--- src/rtl/trig_arbiter.sv ---
// Round-robin arbiter sharing one combinational trig_table between two requesters.
// Two-stage pipeline: stage 1 drives the table angle, stage 2 registers the looked-up result.
module trig_arbiter #(
  parameter int VALUE_WIDTH = 32,
  parameter int ANGLE_WIDTH = 10
) (
  input  logic                          clk,
  input  logic                          rst_n,
  input  logic                          req0_valid,
  input  logic [ANGLE_WIDTH-1:0]        req0_angle,
  output logic                          req0_ready,
  input  logic                          req1_valid,
  input  logic [ANGLE_WIDTH-1:0]        req1_angle,
  output logic                          req1_ready,
  output logic [ANGLE_WIDTH-1:0]        trig_angle,
  input  logic signed [VALUE_WIDTH-1:0] trig_sin,
  input  logic signed [VALUE_WIDTH-1:0] trig_cos,
  output logic                          rsp_valid,
  output logic                          rsp_id,
  output logic signed [VALUE_WIDTH-1:0] rsp_sin,
  output logic signed [VALUE_WIDTH-1:0] rsp_cos,
  input  logic                          rsp_ready
);

  logic                   s1_valid;
  logic                   s1_id;
  logic                   last_grant;

  logic                   stall;
  logic                   can_accept;
  logic                   accept;
  logic                   grant_id;
  logic [ANGLE_WIDTH-1:0] grant_angle;

  // NOTE: every always_comb output gets a default first so no path leaves it unassigned (no latch).
  always_comb begin
    stall       = rsp_valid && !rsp_ready;
    // Readies are forced low while reset is asserted, not just after the first edge.
    can_accept  = rst_n && !(s1_valid && stall);

    grant_id    = 1'b0;
    if (req0_valid && req1_valid) begin
      grant_id = ~last_grant;
    end else if (req1_valid) begin
      grant_id = 1'b1;
    end

    accept      = can_accept && (req0_valid || req1_valid);
    grant_angle = grant_id ? req1_angle : req0_angle;
    req0_ready  = accept && !grant_id;
    req1_ready  = accept && grant_id;
  end

  // Stage 1: trig_angle only moves on an accepted transfer so the table output stays put on drain.
  // NOTE: sequential state uses non-blocking assignments so all registers update from pre-edge values.
  always_ff @(posedge clk or negedge rst_n) begin
    if (!rst_n) begin
      s1_valid   <= 1'b0;
      s1_id      <= 1'b0;
      trig_angle <= '0;
      last_grant <= 1'b1;
    end else if (accept) begin
      s1_valid   <= 1'b1;
      s1_id      <= grant_id;
      trig_angle <= grant_angle;
      last_grant <= grant_id;
    end else if (can_accept) begin
      s1_valid   <= 1'b0;
    end
  end

  // Stage 2: capture the table output for the angle held in stage 1.
  always_ff @(posedge clk or negedge rst_n) begin
    if (!rst_n) begin
      rsp_valid <= 1'b0;
      rsp_id    <= 1'b0;
      rsp_sin   <= '0;
      rsp_cos   <= '0;
    end else if (s1_valid && !stall) begin
      rsp_valid <= 1'b1;
      rsp_id    <= s1_id;
      rsp_sin   <= trig_sin;
      rsp_cos   <= trig_cos;
    end else if (rsp_valid && rsp_ready) begin
      rsp_valid <= 1'b0;
    end
  end

endmodule
--- config.mk ---
export PLATFORM = ihp-sg13g2
export DESIGN_NAME = trig_arbiter
export DESIGN_NICKNAME = d
export VERILOG_FILES = /design/src/rtl/trig_arbiter.sv
export SDC_FILE = /design/constraint.sdc
export NUM_CORES = 1
export LEC_CHECK = 0
export ABC_AREA = 1
export ABC_CLOCK_PERIOD_IN_PS = 1650
export BUFFER_PORTS_ARGS = -buffer_cell sg13g2_buf_1
export CAP_MARGIN = 40
export CORE_AREA = 24 24 148 151
export CTS_CLUSTER_DIAMETER = 60
export DETAILED_ROUTE_END_ITERATION = 16
export DIE_AREA = 0 0 172 175
export GPL_TIMING_DRIVEN = 0
export PLACE_DENSITY = 0.69
export SETUP_SLACK_MARGIN = 0.15
export SYNTH_ARGS = -nofsm -noshare
export SYNTH_HDL_FRONTEND = slang
export SYNTH_SLANG_ARGS = --single-unit
--- constraint.sdc ---
create_clock -name clk -period 1.65 [get_ports clk]
set_input_delay 0.0825 -clock clk [delete_from_list [all_inputs] [get_ports clk]]
set_output_delay 0.0825 -clock clk [all_outputs]
set_load 0.01 [all_outputs]
# Yosys cells after proc, flatten, opt, wreduce, memory -nomap -nowiden
# Index checks and enable logic that the tools add are counted.
dict set report word_totals {
  reg_bits 79
  input_bits 89
  out_inout_bits 78
}
dict set report op_classes {
  n_mux 7
  n_bitwise 1
  reduce_logical 16
}
# operator n
set op_table {}
lappend op_table {{two-way mux 10 bit} 1}
lappend op_table {{logical AND 1 bit} 9}
lappend op_table {{two-way mux 1 bit} 6}
lappend op_table {{zero test 1 bit} 4}
lappend op_table {{nonzero test 2 bit} 2}
lappend op_table {{logical OR 1 bit} 1}
lappend op_table {{NOT 1 bit} 1}

# Logic depth before layout (Yosys ltp)
# Gate-level depths: netlist of the first run.
dict set report logic_depth {
  ltp_word 7
  depth_mapped 8
}

# Least setup slack after synthesis of the first run
# No wires, ideal clock.
dict set report synth_timing {
  path_kind {reg-to-reg}
  from {register rsp_valid}
  to {register rsp_cos[10]}
  arrival_time_ns 0.660
  slack_ns 0.868
  stages_incl_launch_ff 6
  n_path_buf 2
  path_cell_list {dfrbpq_1 > nand2_2 > nand2_2 > buf_8 > buf_16 > mux2_1}
}
dict set report synth_via {
  elab_chain_cells 3
}
# element line_no
set synth_lines {}
lappend synth_lines {{start: declaration} 18} ;# output logic rsp_valid,
lappend synth_lines {{start signal: assignment} 75} ;# rsp_valid <= 1'b0;
lappend synth_lines {{start signal: assignment} 80} ;# rsp_valid <= 1'b1;
lappend synth_lines {{start signal: assignment} 85} ;# rsp_valid <= 1'b0;
lappend synth_lines {{logical AND 1 bit} 37} ;# stall = rsp_valid && !rsp_ready;
lappend synth_lines {{zero test 1 bit} 79} ;# end else if (s1_valid && !stall) begin
lappend synth_lines {{logical AND 1 bit} 79}
lappend synth_lines {{end signal: assignment} 83} ;# rsp_cos <= trig_cos;
lappend synth_lines {{end: declaration} 21} ;# output logic signed [VALUE_WIDTH-1:0] rsp_cos,
# No other way between the ends.
# A chain may end at the register's enable or synchronous reset.

# Worst setup path after layout of the first run
dict set report layout_timing {
  from {register last_grant}
  to {register trig_angle[7]}
}
dict set report layout_via {
  elab_chain_cells 3
}
# element line_no
set layout_lines {}
lappend layout_lines {{start: declaration} 27} ;# logic last_grant;
lappend layout_lines {{start signal: assignment} 66} ;# last_grant <= grant_id;
lappend layout_lines {{NOT 1 bit} 43} ;# grant_id = ~last_grant;
lappend layout_lines {{two-way mux 1 bit} 42} ;# if (req0_valid && req1_valid) begin
lappend layout_lines {{two-way mux 10 bit} 49} ;# grant_angle = grant_id ? req1_angle : req0_angle;
lappend layout_lines {{end signal: assignment} 65} ;# trig_angle <= grant_angle;
lappend layout_lines {{end: declaration} 15} ;# output logic [ANGLE_WIDTH-1:0] trig_angle,
# No other way between the ends.

==> results.cfg, run 1 <==
[status]
outcome = finished, violations left
failed_checks = max-fanout violations

[sta]
hold_viol = 0
max_freq_ghz = 0.745
hold_ws_ps = 18.8
drv_fanout = 1
finalSetupViolations = 0
slew-limit-headroom_pct = 89.7
fin_crit_sh_pct = 81.4
slew_viol_final = 0
period_minus_slack_ps = 1340
rsz0062_at_grt = no
tightest_slew_ps = 258
fin_worst_skew_ps = 5.54

[clock_network]
cts_tree = built
cts.sinks = 79
clock_latency_ps = 330
cts_setup_buffers = 0
cts_buffers = 17
clk_root_buffer_cell = buf_4
clk_pin_slew_ps = 30
clockBufferDepth = 2
htreeDepth = 4

[synthesis]
yosysMostFrequentCell = dfrbpq_1
syn-num-nets = 327
netlist.top_cell.by_area = dfrbpq_1
netlist_top_cells_count = dfrbpq_1 (79), mux2_1 (65), nand2_1 (58), nand3_1 (12), buf_16 (5)
synth_cells = 238
synth_ff_type = dfrbpq_1
yosysTopAreaCellShare_pct = 64.6
synth_seq_area_share_pct = 64.6
ys_ff_latch = 79
synth.area.top_cells = dfrbpq_1 (65%), mux2_1 (20%), nand2_1 (7.0%), buf_16 (3.8%), nand3_1 (1.8%)
synth_cell_types = 17
avgSynthCellArea_sq_um = 25.2
syn_area_sq_um = 5990
yosysWarnings = 1

[grt]
grt_pass1_wl_microns = 24000
grt_max_degree = 17
grt_usage_pct = 7.42
grt_remaining_overflow = 0
grt_pass1_vias = 3011
antenna_found_initial = 0

[worst_setup_path]
crit_fanout = 8
cp_data_arrival_time_ps = 1550
cp-end-kind = flip-flop
worstPathRequired_ps = 1860
crit_path_start_kind = flip-flop
path_class = reg2reg

[route]
viasPerCell = 5.23
route.final.wire_length_microns = 16500
drt-wirelength-per-cell_microns = 30.9
vias = 2788
drtPass1Iterations = 4
route.detailed.drc = 0
ant_nets = 0
drt-initial-drc-count = 125

[pwr]
vdd_ir_drop_max_v = 0.0129
p_leak_uw = 0.453
power_density_nw_per_um2 = 653

[floorplan]
die_width_microns = 172
core_sq_um = 15000
row_count = 32
initial_core_util_pct = 40.0
die_h_microns = 175
die_area_sq_um = 30100
well_tap_count = 0
io-pin-count = 167

[cells_and_area]
drive_above_1_share_pct = 6.38
fillCellCount = 708
postLayoutCoreUtil_pct = 61.2
antenna_cells = 0
fin_nets = 623
area_growth_pct = 52.9

[place]
portBuffers = 166
dp_hpwl_microns = 11600
gp_congestion = 0.575

[hold_path]
hp-class = in2reg

[flow_run]
drv_cap = 0
==> registers in the layout, indices dropped and copies added (netlist names) <==
register / flops
s1_valid: 1
s1_id: 1
trig_angle: 10
rsp_cos: 32
rsp_id: 1
rsp_valid: 1
rsp_sin: 32
last_grant: 1
==> path summary, 6_finish.rpt <==
kind	from	to	slack (ps)	depth (start not counted)
min reg2reg	trig_angle[9]	trig_angle[9]	290	2
min	req1_angle[9]	trig_angle[9]	20	5
max	last_grant	trig_angle[7]	310	10
min in group asynchronous	rst_n	rsp_sin[7]	110	2
max reg2reg	last_grant	trig_angle[7]	310	10
max in group asynchronous	rst_n	rsp_sin[29]	990	4
==> where the power goes <==
group | internal (uW) | total (uW) | switching (uW)
Clock | 732 | 1210 | 482
Sequential | 3280 | 3450 | 173
Combinational | 747 | 1320 | 571
==> cell usage in the layout (no fill, tap or decap) <==
cell type | Yosys | final
dlygate4sd3_1 | 0 | 84
nand2b_1 | 1 | 1
or2_1 | 1 | 1
nand2_1 | 58 | 58
inv_1 | 4 | 5
dfrbpq_1 | 79 | 79
buf_2 | 3 | 4
buf_16 | 5 | 5
nand3_1 | 12 | 12
buf_1 | 1 | 193
buf_4 | 2 | 3
mux2_1 | 65 | 65
nor2b_2 | 1 | 1
buf_8 | 1 | 17
o21ai_1 | 1 | 1
nor2_2 | 1 | 1
inv_2 | 1 | 1
nand2_2 | 2 | 2
==> what timing repair did <==
| item | 4_1_cts | 5_1_grt |
|---|---|---|
| gates resized for setup | 1 | 0 |
| setup endpoints to repair | 40 | 0 |
| hold endpoints to repair | 75 | 0 |
| hold buffers | 84 | 0 |
==> routing by layer <==
metal / GRT usage, % / routed length [microns] / vias up
Metal2: 18.8 / 8930 / 1276
Metal4: 0.0585 / 360 / 0
Metal3: 11.5 / 7160 / 59
Metal1: - / - / 1453
Metal5: 0 / 0 / -
==> cell type report <==
type | instances | area, sq um | area share (%)
Timing Repair Buffer | 277 | 2770 | 30.3
Buffer | 12 | 314 | 3.42
Clock inverter | 1 | 5.44 | 0.0594
Inverter | 5 | 29.0 | 0.317
Sequential cell | 79 | 3870 | 42.2
Multi-Input combinational cell | 142 | 1780 | 19.4
Clock buffer | 17 | 392 | 4.28
==> cells by family after synthesis <==
family	synth area share, %
AND/OR/NAND/NOR	9.90
AO/OA/AOI/OAI	0.151
buffers and inverters	5.72
flip-flops	64.6
multiplexers	19.7
==> critical path, cell delays in order, from the launching register on <==
cell	delay [ps]
dfrbpq_1	180
inv_1	40
nand2_1	60
nand2_1	70
buf_2	90
buf_1	170
nand2_1	90
nand2_1	40
dlygate4sd3_1	370
nand2_1	70
nand2_1	50
==> per-stage QoR <==
stage	power, uW	TNS (ps)	instances	cell area, sq um	setup slack (ps)
floorplan	4110	0	238	5990	868
global placement	4610	-53830	404	7200	-896
detailed placement	4660	0	431	7400	70.7
CTS	6020	0	533	9170	278
global route	6250	0	533	9170	202
finish	5980	0	533	9170	308
(Power assumes the default switching activity.)
==> run 2: changes to the inputs <==
Settings changed: ABC_CLOCK_PERIOD_IN_PS 1650 to 1150, PLACE_DENSITY 0.69 to 0.72.
Clock period 1.65 ns to 1.15 ns, I/O delays scaled along.
==> run 2 against run 1 <==
Total power rose by 45%. Critical endpoint is now req1_ready. Via count rose by 3.3%. Worst hold slack improved by 56 ps. Utilization rose by 1.3 points. Final cell count rose by 0.94%. Sequential share of layout area fell by 0.85 points. Setup slack got worse by 150 ps. The run still ends with max-fanout violations unresolved. Routed wire length barely moved. Non-clock buffer count rose by 5. Clock power rose by 44%. Largest power group unchanged.
==> results.cfg, run 2 (synthesized netlist as in run 1, its figures left out) <==
[sta]
slew_viol_final = 0
tightest_slew_ps = 246
fin_worst_skew_ps = 5.17
max_freq_ghz = 1.01
hold_viol = 0
finalSetupViolations = 0
drv_fanout = 1
rsz0062_at_grt = yes
slew-limit-headroom_pct = 90.2
period_minus_slack_ps = 988
fin_crit_sh_pct = 86.0

[worst_setup_path]
timing.rr.start = last_grant
cp_data_arrival_time_ps = 930
worstRegToRegCells = 10
worst-path-buf-inv = 2
crit_path_start_kind = flip-flop
worstPathRequired_ps = 1090
path_class = reg2out
r2r_end = trig_angle[3]
critical-path-top-delay-family = simple AND/OR/NAND/NOR gates
crit_chain = nand3_1 -> nand2_2 -> buf_1 -> nor2_2 -> buf_2
crit_slowest_cell = dfrbpq_2
worst_path_largest_cell_delay_ps = 200
ff2ff_setup_slack_ps = 230
cp-end-kind = output port
crit_fanout = 3

[route]
drt-initial-drc-count = 175
drtPass1Iterations = 4
route.detailed.drc = 0
wl_metal2_microns = 9330
drt-wirelength-per-cell_microns = 30.6
vias = 2881
ant_nets = 0
wl_metal3_microns = 6550
dr_wl_metal4_microns = 572
route.final.wire_length_microns = 16500
viasPerCell = 5.36

[place]
dp_hpwl_microns = 11600
gp_congestion = 0.560
placedCellCount = 428
portBuffers = 166

[hold_path]
holdCritStartpoint = req1_valid
whs_path_depth = 6
whs_endpoint = trig_angle[0]
hp-class = in2reg

[cells_and_area]
final_cell_mix = buf_1 (185), dlygate4sd3_1 (85), dfrbpq_1 (77)
area_growth_pct = 56.2
fin_nets = 628
reg_top3 = rsp_cos: 32 flops, rsp_sin: 32 flops, trig_angle: 10 flops
antenna_cells = 0
instances_no_fill = 538
fillCellCount = 669
drive_above_1_share_pct = 9.85
final_common_cell = buf_1
postLayoutCoreUtil_pct = 62.5

[status]
failed_checks = max-fanout violations
outcome = finished, violations left

[floorplan]
core_sq_um = 15000
die_h_microns = 175
die_width_microns = 172
row_count = 32
initial_core_util_pct = 40.0
die_area_sq_um = 30100
well_tap_count = 0
io-pin-count = 167

[grt]
grt_remaining_overflow = 0
grt_usage_pct = 7.35
grt_pass1_vias = 3007
antenna_found_initial = 0
grt_max_degree = 17
grt_pass1_wl_microns = 23800

[clock_network]
cts_buffers = 17
cts_tree = built
clockBufferDepth = 2
cts.sinks = 79
clock_latency_ps = 330
htreeDepth = 4
clk_root_buffer_cell = buf_4
clk_pin_slew_ps = 30

[pwr]
vdd_ir_drop_max_v = 0.0154
power_density_nw_per_um2 = 924
p_total_uw = 8650
p_leak_uw = 0.450

[flow_run]
drv_cap = 0
run 2: area by class of cell:
class	count	area, sq um	area share [%]
Sequential cell	79	3870	41.4
Inverter	5	30.8	0.329
Multi-Input combinational cell	142	1800	19.2
Timing Repair Buffer	282	2950	31.5
Clock buffer	17	392	4.19
Clock inverter	1	5.44	0.0581
Buffer	12	314	3.35
run 2: how the worst max path moves through the flow:
stage,from,end,slack [ps],cells after the start
after global routing,rsp_valid,req1_ready,70,5
final,s1_valid,req1_ready,160,5
after CTS,s1_valid,req0_ready,150,6
after global placement,rst_n,trig_angle[8],-1390,5
after floorplan,rsp_valid,rsp_cos[10],370,5
after detailed placement,rsp_valid,rsp_cos[23],-400,7
run 2: layer usage:
metal	up-vias	GRT usage, %	share of wire [%]
Metal5	-	0	0
Metal4	0	0.0877	3.5
Metal1	1461	-	-
Metal2	1339	19.6	57
Metal3	81	10.6	40
run 2: timing repair:
item	in CTS	in global routing
pin swaps	1	2
setup buffers	1	6
setup endpoints to repair	54	35
hold endpoints to repair	75	0
cloned	0	0
resized for setup	19	13
hold buffers	85	0
run 2: tightest hold or removal path, cell delays in order:
cell	delay (ps)
buf_1	80
nand2_2	50
nand2_1	50
nand2_1	40
nand2_1	40
nand2_1	30
run 2: metrics by stage:
step	setup WS (ps)	cell area, sq um	hold slack (ps)	setup TNS, ps
6_report	162	9360	75.1	0
5_1_grt	66.6	9360	76.2	0
3_3_place_gp	-1390	7200	247	-97280
3_5_place_dp	-403	7370	249	-14730
4_1_cts	151	9250	56.3	0
2_1_floorplan	368	5990	155	0
run 2: where the power goes:
part | total, uW | switching (uW) | internal [uW]
logic | 1960 | 831 | 1130
registers | 4960 | 254 | 4700
clock network | 1740 | 688 | 1050
total | 8650 | 1770 | 6880
